File: config.mk
export PLATFORM = ihp-sg13g2
export DESIGN_NAME = addsub_issue_ctrl
export DESIGN_NICKNAME = d
export VERILOG_FILES = /design/src/rtl/addsub_pkg.sv /design/src/rtl/addsub_rsp_fifo.sv /design/src/rtl/addsub_issue_ctrl.sv
export SDC_FILE = /design/constraint.sdc
export NUM_CORES = 1
export LEC_CHECK = 0
export BUFFER_PORTS_ARGS = -buffer_cell sg13g2_buf_4
export CELL_PAD_IN_SITES_DETAIL_PLACEMENT = 1
export CELL_PAD_IN_SITES_GLOBAL_PLACEMENT = 1
export CORE_MARGIN = 20
export CORE_UTILIZATION = 38
export CTS_BUF_LIST = sg13g2_buf_2
export CTS_CLUSTER_DIAMETER = 40
export DETAILED_ROUTE_END_ITERATION = 7
export PLACE_DENSITY_LB_ADDON = 0.08
export SLEW_MARGIN = 20
export SYNTH_ARGS = -nofsm -noshare
export SYNTH_HDL_FRONTEND = slang
export SYNTH_SLANG_ARGS = --single-unit
File: constraint.sdc
create_clock -name CLK -period 2.85 [get_ports CLK]
set_clock_uncertainty 0.15 [all_clocks]
set_input_delay 0.285 -clock CLK [delete_from_list [all_inputs] [get_ports CLK]]
set_output_delay 0.285 -clock CLK [all_outputs]
set_load 0.02 [all_outputs]
File: src/rtl/addsub_pkg.sv
// Shared constants and types for the add/sub issue front end.
package addsub_pkg;

  localparam logic OP_ADD = 1'b1;
  localparam logic OP_SUB = 1'b0;

  localparam int unsigned DATA_W_DEF = 32;
  localparam int unsigned TAG_W_DEF  = 4;

  typedef struct packed {
    logic [DATA_W_DEF-1:0] data;
    logic [TAG_W_DEF-1:0]  tag;
  } rsp_t;

  // Credit counter must represent 0..DEPTH inclusive.
  function automatic int unsigned credit_w(input int unsigned depth);
    return $clog2(depth) + 1;
  endfunction

endpackage

File: src/rtl/addsub_rsp_fifo.sv
// Synchronous result FIFO with first-word-fall-through read port.
module addsub_rsp_fifo
  import addsub_pkg::*;
#(
  parameter int unsigned W     = DATA_W_DEF + TAG_W_DEF,
  parameter int unsigned DEPTH = 4
) (
  input  logic         CLK,
  input  logic         RST,
  input  logic         wr_en_i,
  input  logic [W-1:0] wr_data_i,
  input  logic         rd_en_i,
  output logic [W-1:0] rd_data_o,
  output logic         empty_o,
  output logic         full_o
);

  localparam int unsigned AW = $clog2(DEPTH);
  localparam logic [AW:0] CNT_FULL = (AW+1)'(DEPTH);

  logic [W-1:0]  mem_q [DEPTH];
  logic [AW-1:0] wptr_q, wptr_d;
  logic [AW-1:0] rptr_q, rptr_d;
  logic [AW:0]   cnt_q, cnt_d;

  // Pointers wrap naturally because DEPTH is a power of two.
  always_comb begin
    wptr_d = wptr_q;
    rptr_d = rptr_q;
    cnt_d  = cnt_q;
    if (wr_en_i) wptr_d = wptr_q + AW'(1);
    if (rd_en_i) rptr_d = rptr_q + AW'(1);
    case ({wr_en_i, rd_en_i})
      2'b10:   cnt_d = cnt_q + (AW+1)'(1);
      2'b01:   cnt_d = cnt_q - (AW+1)'(1);
      default: cnt_d = cnt_q;
    endcase
  end

  always_ff @(posedge CLK or negedge RST) begin
    if (!RST) begin
      wptr_q <= '0;
      rptr_q <= '0;
      cnt_q  <= '0;
    end else begin
      wptr_q <= wptr_d;
      rptr_q <= rptr_d;
      cnt_q  <= cnt_d;
    end
  end

  always_ff @(posedge CLK) begin
    if (wr_en_i) mem_q[wptr_q] <= wr_data_i;
  end

  assign rd_data_o = mem_q[rptr_q];
  assign empty_o   = (cnt_q == '0);
  assign full_o    = (cnt_q == CNT_FULL);

  a_no_overflow:  assert property (@(posedge CLK) disable iff (!RST) !(wr_en_i && full_o));
  a_no_underflow: assert property (@(posedge CLK) disable iff (!RST) !(rd_en_i && empty_o));

endmodule

File: src/rtl/addsub_issue_ctrl.sv
// Credit-limited issue/return front end for a registered add/sub unit.
module addsub_issue_ctrl
  import addsub_pkg::*;
#(
  parameter int unsigned DATA_W = DATA_W_DEF,
  parameter int unsigned TAG_W  = TAG_W_DEF,
  parameter int unsigned LAT    = 1,
  parameter int unsigned DEPTH  = 4
) (
  input  logic              CLK,
  input  logic              RST,
  input  logic              req_valid,
  output logic              req_ready,
  input  logic              req_op,
  input  logic [DATA_W-1:0] req_a,
  input  logic [DATA_W-1:0] req_b,
  input  logic [TAG_W-1:0]  req_tag,
  output logic              alu_p,
  output logic [DATA_W-1:0] alu_a,
  output logic [DATA_W-1:0] alu_b,
  input  logic [DATA_W-1:0] alu_s,
  output logic              rsp_valid,
  input  logic              rsp_ready,
  output logic [DATA_W-1:0] rsp_data,
  output logic [TAG_W-1:0]  rsp_tag,
  output logic              busy
);

  localparam int unsigned   CW       = credit_w(DEPTH);
  localparam logic [CW-1:0] CRED_MAX = CW'(DEPTH);

  logic [CW-1:0]    credits_q, credits_d;
  logic             acc, pop;
  logic [LAT-1:0]   vld_q;
  logic [TAG_W-1:0] tag_q [LAT];
  logic             fifo_empty, fifo_full;
  logic [DATA_W+TAG_W-1:0] fifo_rd;

  assign alu_p = req_op;
  assign alu_a = req_a;
  assign alu_b = req_b;

  assign req_ready = RST && (credits_q != '0);
  assign acc       = req_valid && req_ready;
  assign pop       = rsp_valid && rsp_ready;

  always_comb begin
    credits_d = credits_q;
    case ({acc, pop})
      2'b10:   credits_d = credits_q - CW'(1);
      2'b01:   credits_d = credits_q + CW'(1);
      default: credits_d = credits_q;
    endcase
  end

  always_ff @(posedge CLK or negedge RST) begin
    if (!RST) credits_q <= CRED_MAX;
    else      credits_q <= credits_d;
  end

  // Valid/tag pipe tracks the unit's latency so alu_s is captured exactly when it is meaningful.
  always_ff @(posedge CLK or negedge RST) begin
    if (!RST) begin
      vld_q <= '0;
      for (int unsigned i = 0; i < LAT; i++) tag_q[i] <= '0;
    end else begin
      vld_q[0] <= acc;
      tag_q[0] <= req_tag;
      for (int unsigned i = 1; i < LAT; i++) begin
        vld_q[i] <= vld_q[i-1];
        tag_q[i] <= tag_q[i-1];
      end
    end
  end

  addsub_rsp_fifo #(
    .W     (DATA_W + TAG_W),
    .DEPTH (DEPTH)
  ) u_fifo (
    .CLK       (CLK),
    .RST       (RST),
    .wr_en_i   (vld_q[LAT-1]),
    .wr_data_i ({alu_s, tag_q[LAT-1]}),
    .rd_en_i   (pop),
    .rd_data_o (fifo_rd),
    .empty_o   (fifo_empty),
    .full_o    (fifo_full)
  );

  assign rsp_valid           = !fifo_empty;
  assign {rsp_data, rsp_tag} = fifo_rd;
  assign busy                = (credits_q != CRED_MAX);

  a_credit_bound: assert property (@(posedge CLK) disable iff (!RST) credits_q <= CRED_MAX);
  a_full_no_wr:   assert property (@(posedge CLK) disable iff (!RST) !(fifo_full && vld_q[LAT-1]));

endmodule

==> results of run 1 <==
final cells by class:
type	instances	share of cell area
multi-input cells	222	0.282
flip-flops and latches	159	0.492
clock buffers	49	0.0281
tie cells	144	0.0660
clock inverters	1	0.000344
repair buffers	155	0.130
inverters	5	0.00183
cells by family (layout without fill, tap and decap cells):
family | count (synthesis) | after routing | share of synthesized area
multiplexers | 181 | 181 | 0.301
flip-flops | 159 | 159 | 0.586
buffers and inverters | 100 | 210 | 0.0770
AND/OR/NAND/NOR | 20 | 20 | 0.0158
AO/OA/AOI/OAI | 13 | 13 | 0.0102
XOR/XNOR | 8 | 8 | 0.00874
other | 1 | 144 | 0.000546
placed cells by master (no fill, tap or decap):
cell type | synthesis | routed
nand2_2 | 3 | 3
nand3b_1 | 1 | 1
and4_2 | 2 | 2
buf_1 | 66 | 35
nor3_2 | 1 | 1
nand4_1 | 1 | 1
xnor2_1 | 5 | 5
a21o_1 | 1 | 1
tiehi | 1 | 144
dlygate4sd3_1 | 0 | 39
xor2_1 | 3 | 3
mux2_1 | 144 | 144
nand3_1 | 2 | 2
a21oi_1 | 6 | 6
mux4_1 | 36 | 36
or3_1 | 1 | 1
inv_1 | 4 | 5
dfrbpq_1 | 159 | 159
nor2_1 | 4 | 4
a22oi_1 | 2 | 2
buf_4 | 13 | 78
nand2b_1 | 1 | 1
o21ai_1 | 2 | 2
mux2_2 | 1 | 1
a21oi_2 | 1 | 1
nor2b_1 | 2 | 2
buf_2 | 5 | 52
nor3_1 | 2 | 2
inv_2 | 1 | 1
a221oi_1 | 1 | 1
layer usage:
| metal | global-route usage | vias up | wire (um) |
|---|---|---|---|
| Metal1 | - | 2192 | - |
| Metal2 | 0.146 | 1940 | 12500 |
| Metal3 | 0.107 | 42 | 11200 |
| Metal4 | 0.00274 | 0 | 197 |
| Metal5 | 0 | - | 0 |
synth_stat cells, types with 2 or more instances:
cell / instances
a21oi_1: 6
buf_2: 5
nor2b_1: 2
nand3_1: 2
nor3_1: 2
buf_1: 66
inv_1: 4
nand2_2: 3
xor2_1: 3
mux4_1: 36
xnor2_1: 5
mux2_1: 144
and4_2: 2
buf_4: 13
a22oi_1: 2
buf_8: 10
nor2_1: 4
o21ai_1: 2
dfrbpq_1: 159
power breakdown:
group | switching (mW) | internal, mW
combinational | 1.09 | 1.77
sequential | 0.419 | 4.47
clock | 0.528 | 0.340
total | 2.04 | 6.57
stage by stage:
step	power [mW]	utilization	setup slack, ns
after floorplan	6.84	-	1.63
after global placement	7.77	0.435	1.20
after detailed placement	7.83	0.435	1.17
after CTS	8.73	0.467	0.712
after global routing	9.07	0.467	0.586
final	8.61	0.467	0.763
registers in the layout, indices dropped and copies added (netlist names):
name / count
u_fifo.wptr_q: 2
u_fifo.cnt_q: 3
u_fifo.rptr_q: 2
tag_q: 4
vld_q: 1
u_fifo.mem_q: 144
credits_q: 3
final timing paths:
| kind | end | depth (start not counted) | startpoint | slack, ns |
|---|---|---|---|---|
| hold / removal | credits_q[2]$_DFFE_PN1P_ | 5 | req_valid | 0.05 |
| setup / recovery | rsp_data[12] | 4 | u_fifo.rptr_q[0]$_DFFE_PN0P_ | 0.76 |
| max in group asynchronous | credits_q[0]$_DFFE_PN0P_ | 3 | RST | 2.00 |
| hold reg to reg | u_fifo.mem_q[1][1]$_DFFE_PP_ | 1 | u_fifo.mem_q[1][1]$_DFFE_PP_ | 0.17 |
| min in group asynchronous | u_fifo.wptr_q[1]$_DFFE_PN0P_ | 3 | RST | 0.51 |
| setup reg to reg | u_fifo.mem_q[2][30]$_DFFE_PP_ | 5 | u_fifo.wptr_q[0]$_DFFE_PN0P_ | 1.21 |
worst register-to-register path: stages (launching register included):
cell and delay (ns):
dfrbpq_1 0.25, nand3b_1 0.12, buf_1 0.22, buf_1 0.31
buf_1 0.27, mux2_1 0.21
what timing repair did:
action | CTS | global route
resized for setup | 0 | 0
hold buffers | 39 | 0
endpoints found under the hold margin | 140 | 0
setup buffers | 0 | 0
==> flow_summary.json, run 1 <==
{
  "drt_iter0_drc": 106,
  "finalHoldViolCount": 0,
  "drt_first_pass_iters": 4,
  "ys_top_cells_by_area": "dfrbpq_1, mux2_1, mux4_1",
  "syn-mean-instance-area_um2": 27.6,
  "placed_cells": 646,
  "root_buffer": "buf_2",
  "min_path_type": "in -> reg",
  "fp.dieArea_mm2": 0.0515,
  "fin_crit_sh": 0.732,
  "cp_data_required_time_ns": 2.41,
  "synthFlopType": "dfrbpq_1",
  "htree_num_levels": 5,
  "core-area_mm2": 0.0339,
  "dpl_cell_area_mm2": 0.0147,
  "cp_slowest_cell": "dfrbpq_1",
  "ys_seq_elements": 159,
  "violations": "max-fanout violations",
  "clockBufferDepth": 3,
  "slew_viol_final": 0,
  "vias": 4174,
  "fin_setup_tns_ns": 0,
  "arrival_ns": 1.65,
  "critPathMaxStageDelay_ns": 0.32,
  "maxCapViolCount": 0,
  "dp_hpwl_mm": 17.9,
  "rsz0062_at_grt": "false",
  "die_h_um": 227,
  "critPathLaunchType": "flip-flop",
  "multi_input_area_mm2": 0.00447,
  "critical_path_class": "reg -> out",
  "io_pins": 209,
  "diodes": 0,
  "wl_per_cell_um": 32.5,
  "viasPerCell": 5.68,
  "peakVddDrop_mv": 4.03,
  "die_w_um": 227,
  "drive_above_1_share": 0.189,
  "crit_fanout": 8,
  "portBuffers": 78,
  "ys_seq_area_frac": 0.586,
  "path_cells": "buf_1 -> buf_2 -> mux4_1 -> buf_4",
  "max_slew_margin": 0.841,
  "grt_max_degree": 17,
  "overflow": 0,
  "cts_tree": "done",
  "critPathCaptureType": "primary output",
  "final_cell_area_mm2": 0.0158,
  "grt_pass1_wl_mm": 36.8,
  "setup_violations": 0,
  "syn_inst": 482,
  "critical-path-top-delay-family": "buffers and inverters",
  "remaining_drc_errors": 0,
  "cts_made_buffers": 49,
  "path_buf_inv": 3,
  "yosysTopAreaCell": "dfrbpq_1",
  "layout.nets": 841,
  "clk_latency_ns": 0.44,
  "holdWs_ns": 0.0530,
  "start_util": 0.392,
  "leakage_nw": 1190,
  "postRouteAntennaNets": 0,
  "grtUsageTotal": 0.0629,
  "path_clk_slew_ns": 0.06,
  "ys.warnings.count": 1,
  "grt_pass1_vias": 5024,
  "p_per_area_mw_per_mm2": 544,
  "fillerInstances": 2056,
  "post-route-min-period_ns": 2.09,
  "taps": 0,
  "netlist_area_mm2": 0.0133,
  "fanout_violations": 1,
  "fmax_ghz": 0.479,
  "routed_wl_mm": 23.9,
  "worstMarginPinSlew_ns": 0.398,
  "clock-sinks": 159,
  "place_congestion": 0.540,
  "outcome": "complete, but fails checks",
  "ys_types": 31,
  "synth_top_area_frac": 0.586,
  "final_cells": 735,
  "area_delta_synth_final_pct": 19.1,
  "rows": 48,
  "ff_latch_area_mm2": 0.00779,
  "antenna_found_initial": 0
}
Power figures use the tool's default switching activity.
==> run 2: changes to the inputs <==
==> constraint.sdc (replaced) <==
create_clock -name CLK -period 1.8 [get_ports CLK]
set_clock_uncertainty 0.15 [all_clocks]
set_input_delay 0.18 -clock CLK [delete_from_list [all_inputs] [get_ports CLK]]
set_output_delay 0.18 -clock CLK [all_outputs]
set_load 0.02 [all_outputs]
==> run 2 against run 1 <==
The run still ends with max-fanout violations unresolved. Flip-flop and latch count is the same. Non-clock buffer count increased by 7. Final cell count increased by 0.95%. Final area grew 1.1%. Register-to-register slack got worse by 0.83 ns. Sequential share of layout area shrank 0.55 points. Setup slack got worse by 0.67 ns. Count of clock-buffer cells in the layout is the same. Utilization up 0.54 points. Critical path type unchanged. Critical endpoint is now rsp_data[22].
==> flow_summary.json, run 2 (synthesis results as in run 1) <==
{
  "clk_latency_ns": 0.43,
  "layout_common_cells": "dfrbpq_1, mux2_1, tiehi",
  "crit_fanout": 4,
  "htree_num_levels": 5,
  "wl_per_cell_um": 32.5,
  "post-place-ws_ns": 0.351,
  "postRouteAntennaNets": 0,
  "path_clk_slew_ns": 0.06,
  "leakage_nw": 1180,
  "drt_first_pass_iters": 4,
  "p_per_area_mw_per_mm2": 856,
  "fanout_violations": 1,
  "setup_violations": 0,
  "reg.largest.list": "u_fifo.mem_q x144, tag_q x4",
  "die_h_um": 227,
  "area_delta_synth_final_pct": 20.5,
  "routed_wl_mm": 24.1,
  "slew_viol_final": 0,
  "setup_ws_ns": 0.0982,
  "grt_pass1_vias": 4970,
  "antenna_found_initial": 0,
  "fp.dieArea_mm2": 0.0515,
  "max_slew_margin": 0.837,
  "overflow": 0,
  "grt_max_degree": 17,
  "critPathCaptureType": "primary output",
  "worstMarginPinSlew_ns": 0.409,
  "root_buffer": "buf_2",
  "viasPerCell": 5.65,
  "violations": "max-fanout violations",
  "cp_slowest_cell": "mux4_1",
  "grtUsageTotal": 0.0628,
  "peakVddDrop_mv": 6.12,
  "min_path_type": "in -> reg",
  "start_util": 0.392,
  "core-area_mm2": 0.0339,
  "path_buf_inv": 3,
  "taps": 0,
  "drt_iter0_drc": 114,
  "io_pins": 209,
  "final_cell_area_mm2": 0.0160,
  "outcome": "complete, but fails checks",
  "critPathMaxStageDelay_ns": 0.28,
  "arrival_ns": 1.37,
  "post-route-min-period_ns": 1.70,
  "regMostFlops": "u_fifo.mem_q",
  "cts_tree": "done",
  "grt_pass1_wl_mm": 36.5,
  "rsz0062_at_grt": "true",
  "critical_path_class": "reg -> out",
  "fmax_ghz": 0.588,
  "critical-path-top-delay-family": "buffers and inverters",
  "portBuffers": 78,
  "remaining_drc_errors": 0,
  "dpl_cell_area_mm2": 0.0148,
  "maxCapViolCount": 0,
  "cts_made_buffers": 49,
  "place_congestion": 0.543,
  "clock-sinks": 159,
  "layout.nets": 848,
  "die_w_um": 227,
  "finalHoldViolCount": 0,
  "dp_hpwl_mm": 18.1,
  "diodes": 0,
  "rows": 48,
  "fin_crit_sh": 0.945,
  "final_common_cell": "dfrbpq_1",
  "cp_data_required_time_ns": 1.47,
  "clockBufferDepth": 3,
  "vias": 4195,
  "path_cells": "buf_1 -> buf_2 -> mux4_1 -> buf_4",
  "critPathLaunchType": "flip-flop",
  "largest_reg_flops": 144,
  "drive_above_1_share": 0.210
}
==> run 2: worst paths after layout <==
check | from | slack, ns | cells past startpoint | end
setup / recovery | u_fifo.rptr_q[0]$_DFFE_PN0P_ | 0.1 | 4 | rsp_data[22]
hold / removal | req_tag[0] | 0.07 | 2 | tag_q[0]$_DFF_PN0_
setup reg to reg | vld_q$_DFF_PN0_ | 0.38 | 4 | u_fifo.mem_q[0][11]$_DFFE_PP_
hold reg to reg | u_fifo.mem_q[0][18]$_DFFE_PP_ | 0.17 | 1 | u_fifo.mem_q[0][18]$_DFFE_PP_
max in group asynchronous | RST | 0.78 | 4 | u_fifo.cnt_q[1]$_DFFE_PN0P_
min in group asynchronous | RST | 0.40 | 3 | u_fifo.rptr_q[1]$_DFFE_PN0P_
==> run 2: routing by layer <==
metal / track usage / part of all wire / up-vias / wire, um
Metal3: 0.106 / 0.46 / 40 / 11200
Metal1: - / - / 2211 / -
Metal4: 0.00274 / 0.0083 / 0 / 200
Metal5: 0 / 0 / - / 0
Metal2: 0.147 / 0.53 / 1944 / 12800
==> run 2: repair_timing <==
item,in CTS,in global routing
hold endpoints to repair,141,3
resized for setup,3,7
hold buffers,40,3
setup endpoints to repair,12,32
setup buffers,0,0
==> run 2: report_power, final <==
part / switching (mW) / internal, mW
Sequential: 0.652 / 7.07
Combinational: 1.77 / 2.86
Clock: 0.820 / 0.539
==> run 2: metrics by stage <==
step / total power, mW / instances / setup TNS, ns / hold WS, ns / utilization
2_1_floorplan: 10.8 / 625 / 0 / 0.0622 / -
3_5_place_dp: 12.4 / 649 / 0 / 0.122 / 0.437
5_1_grt: 14.4 / 742 / -0.0597 / 0.00627 / 0.473
3_3_place_gp: 12.4 / 649 / 0 / 0.122 / 0.437
6_report: 13.7 / 742 / 0 / 0.0702 / 0.473
4_1_cts: 13.9 / 739 / 0 / 0.0352 / 0.470
==> run 2: layout make-up <==
cell class / instances / area, um2
Timing Repair Buffer: 162 / 2230
Clock inverter: 1 / 5.44
Clock buffer: 49 / 445
Sequential cell: 159 / 7790
Multi-Input combinational cell: 222 / 4470
Tie cell: 144 / 1050
Inverter: 5 / 29.0
Fill cell: 2071 / 17900
==> run 3: changes to the inputs <==
--- a/config.mk
+++ b/config.mk
@@ -9,7 +9,7 @@
 export CELL_PAD_IN_SITES_DETAIL_PLACEMENT = 1
 export CELL_PAD_IN_SITES_GLOBAL_PLACEMENT = 1
 export CORE_MARGIN = 20
-export CORE_UTILIZATION = 38
+export CORE_UTILIZATION = 40
 export CTS_BUF_LIST = sg13g2_buf_2
 export CTS_CLUSTER_DIAMETER = 40
 export DETAILED_ROUTE_END_ITERATION = 7
==> constraint.sdc (replaced) <==
create_clock -name CLK -period 1.7 [get_ports CLK]
set_clock_uncertainty 0.15 [all_clocks]
set_input_delay 0.17 -clock CLK [delete_from_list [all_inputs] [get_ports CLK]]
set_output_delay 0.17 -clock CLK [all_outputs]
set_load 0.02 [all_outputs]
==> run 3 against run 2 <==
The flow still finishes with violations (max-fanout violations). Count of clock-buffer cells in the layout stayed put. Die area is 4.1% lower. Final area is 0.36% higher. Critical path type unchanged. Register-to-register slack worse by 0.02 ns. Highest routed layer unchanged. Final cell count is 0.27% higher.
==> flow_summary.json, run 3 (synthesis results as in run 1) <==
{
  "root_buffer": "buf_2",
  "dp_hpwl_mm": 17.9,
  "critical-path-top-delay-family": "buffers and inverters",
  "layout.nets": 850,
  "critPathLaunchType": "flip-flop",
  "remaining_drc_errors": 0,
  "clk_latency_ns": 0.45,
  "largest_reg_flops": 144,
  "outcome": "complete, but fails checks",
  "grtUsageTotal": 0.0655,
  "portBuffers": 78,
  "crit_fanout": 8,
  "fillerInstances": 1923,
  "io_pins": 209,
  "finalHoldViolCount": 0,
  "critical_path_class": "reg -> out",
  "fp.dieArea_mm2": 0.0494,
  "critPathCaptureType": "primary output",
  "vias": 4246,
  "fmax_ghz": 0.621,
  "max_slew_margin": 0.873,
  "final_common_cell": "dfrbpq_1",
  "rsz0062_at_grt": "true",
  "clockBufferDepth": 3,
  "antenna_found_initial": 0,
  "routed_wl_mm": 23.9,
  "drt_first_pass_iters": 4,
  "drive_above_1_share": 0.215,
  "cts_tree": "done",
  "cts_made_buffers": 49,
  "slew_viol_final": 0,
  "violations": "max-fanout violations",
  "holdWs_ns": 0.157,
  "postRouteAntennaNets": 0,
  "regMostFlops": "u_fifo.mem_q",
  "core-area_mm2": 0.0323,
  "die_w_um": 222,
  "path_clk_slew_ns": 0.07,
  "peakVddDrop_mv": 8.01,
  "clock-sinks": 159,
  "path_buf_inv": 2,
  "rows": 47,
  "path_cells": "buf_4 -> mux4_1 -> buf_4",
  "die_h_um": 222,
  "layout_common_cells": "dfrbpq_1, mux2_1, tiehi",
  "cp_data_required_time_ns": 1.38,
  "grt_pass1_vias": 5077,
  "wl_per_cell_um": 32.1,
  "cp_slowest_cell": "dfrbpq_2",
  "drt_iter0_drc": 128,
  "post-route-min-period_ns": 1.61,
  "critPathMaxStageDelay_ns": 0.28,
  "fanout_violations": 1,
  "viasPerCell": 5.71,
  "cp_common_cell": "buf_4",
  "min_path_type": "in -> reg",
  "grt_max_degree": 17,
  "area_delta_synth_final_pct": 20.9,
  "maxCapViolCount": 0,
  "fin_crit_sh": 0.947,
  "worstMarginPinSlew_ns": 0.318,
  "setup_violations": 0,
  "diodes": 0,
  "grt_pass1_wl_mm": 36.4,
  "leakage_nw": 1080,
  "htree_num_levels": 5,
  "arrival_ns": 1.29,
  "p_per_area_mw_per_mm2": 904,
  "overflow": 0,
  "reg.largest.list": "u_fifo.mem_q x144, tag_q x4",
  "finalPower_mw": 14.5,
  "taps": 0,
  "place_congestion": 0.576,
  "start_util": 0.411
}
==> run 3: cell count changes in the layout (fill, tap and decap cells not counted) <==
cell	delta
buf_4	+5
buf_1	-2
buf_2	-2
dfrbpq_1	-1
dfrbpq_2	+1
dlygate4sd3_1	+1
==> run 3: repair_timing <==
item,in CTS,in global routing
pin swaps,0,0
gates resized for setup,9,3
hold buffers,40,4
setup buffers,0,2
endpoints found under the setup margin,34,28
cloned,0,0
endpoints found under the hold margin,146,4
==> run 3: power breakdown <==
part           total, mW  switching (mW)  internal [mW]
clock network       1.45           0.876          0.570
logic               4.89            1.83           3.05
registers           8.19           0.701           7.49
==> run 3: stage by stage <==
| step | setup WS [ns] | cells | area (um2) | TNS (ns) | util |
|---|---|---|---|---|---|
| 6_report | 0.0900 | 744 | 16100 | 0 | 0.497 |
| 3_5_place_dp | 0.341 | 648 | 14800 | 0 | 0.459 |
| 2_1_floorplan | 0.594 | 625 | 14300 | 0 | - |
| 4_1_cts | -0.000694 | 738 | 16000 | -0.00128 | 0.494 |
| 3_3_place_gp | 0.338 | 648 | 14800 | 0 | 0.459 |
| 5_1_grt | -0.0472 | 744 | 16100 | -0.486 | 0.497 |
==> run 3: final timing paths <==
path	startpoint	end	slack, ns	cells after the start
worst min register to register	u_fifo.mem_q[0][22]$_DFFE_PP_	u_fifo.mem_q[0][22]$_DFFE_PP_	0.17	1
worst max-delay path	u_fifo.rptr_q[0]$_DFFE_PN0P_	rsp_tag[2]	0.09	3
worst max register to register	vld_q$_DFF_PN0_	u_fifo.mem_q[2][26]$_DFFE_PP_	0.36	4
max in group asynchronous	RST	u_fifo.cnt_q[1]$_DFFE_PN0P_	0.97	3
min in group asynchronous	RST	u_fifo.rptr_q[1]$_DFFE_PN0P_	0.37	3
worst min-delay path	alu_s[2]	u_fifo.mem_q[1][6]$_DFFE_PP_	0.16	3
==> run 3: area by class of cell <==
type                            instances  area [um2]  share of cell area
Sequential cell                       159        7790               0.485
Timing Repair Buffer                  164        2290               0.142
Multi-Input combinational cell        222        4470               0.278
Clock inverter                          1        5.44            0.000339
Tie cell                              144        1050              0.0650
Inverter                                5        29.0             0.00181
Clock buffer                           49         445              0.0277
==> run 3: metal layers <==
metal   wire length (um)  track usage  vias up  share of wire
Metal1                 -            -     2212              -
Metal2             12400        0.150     1977           0.52
Metal5                 0            0        -              0
Metal4               249      0.00252        0          0.010
Metal3             11200        0.113       57           0.47
==> run 3: worst reg2reg max path, stage delays in order, from the launching register on <==
cell and delay [ns]:
dfrbpq_1 0.28, nand3b_1 0.26, buf_2 0.18, buf_2 0.18
mux2_1 0.17
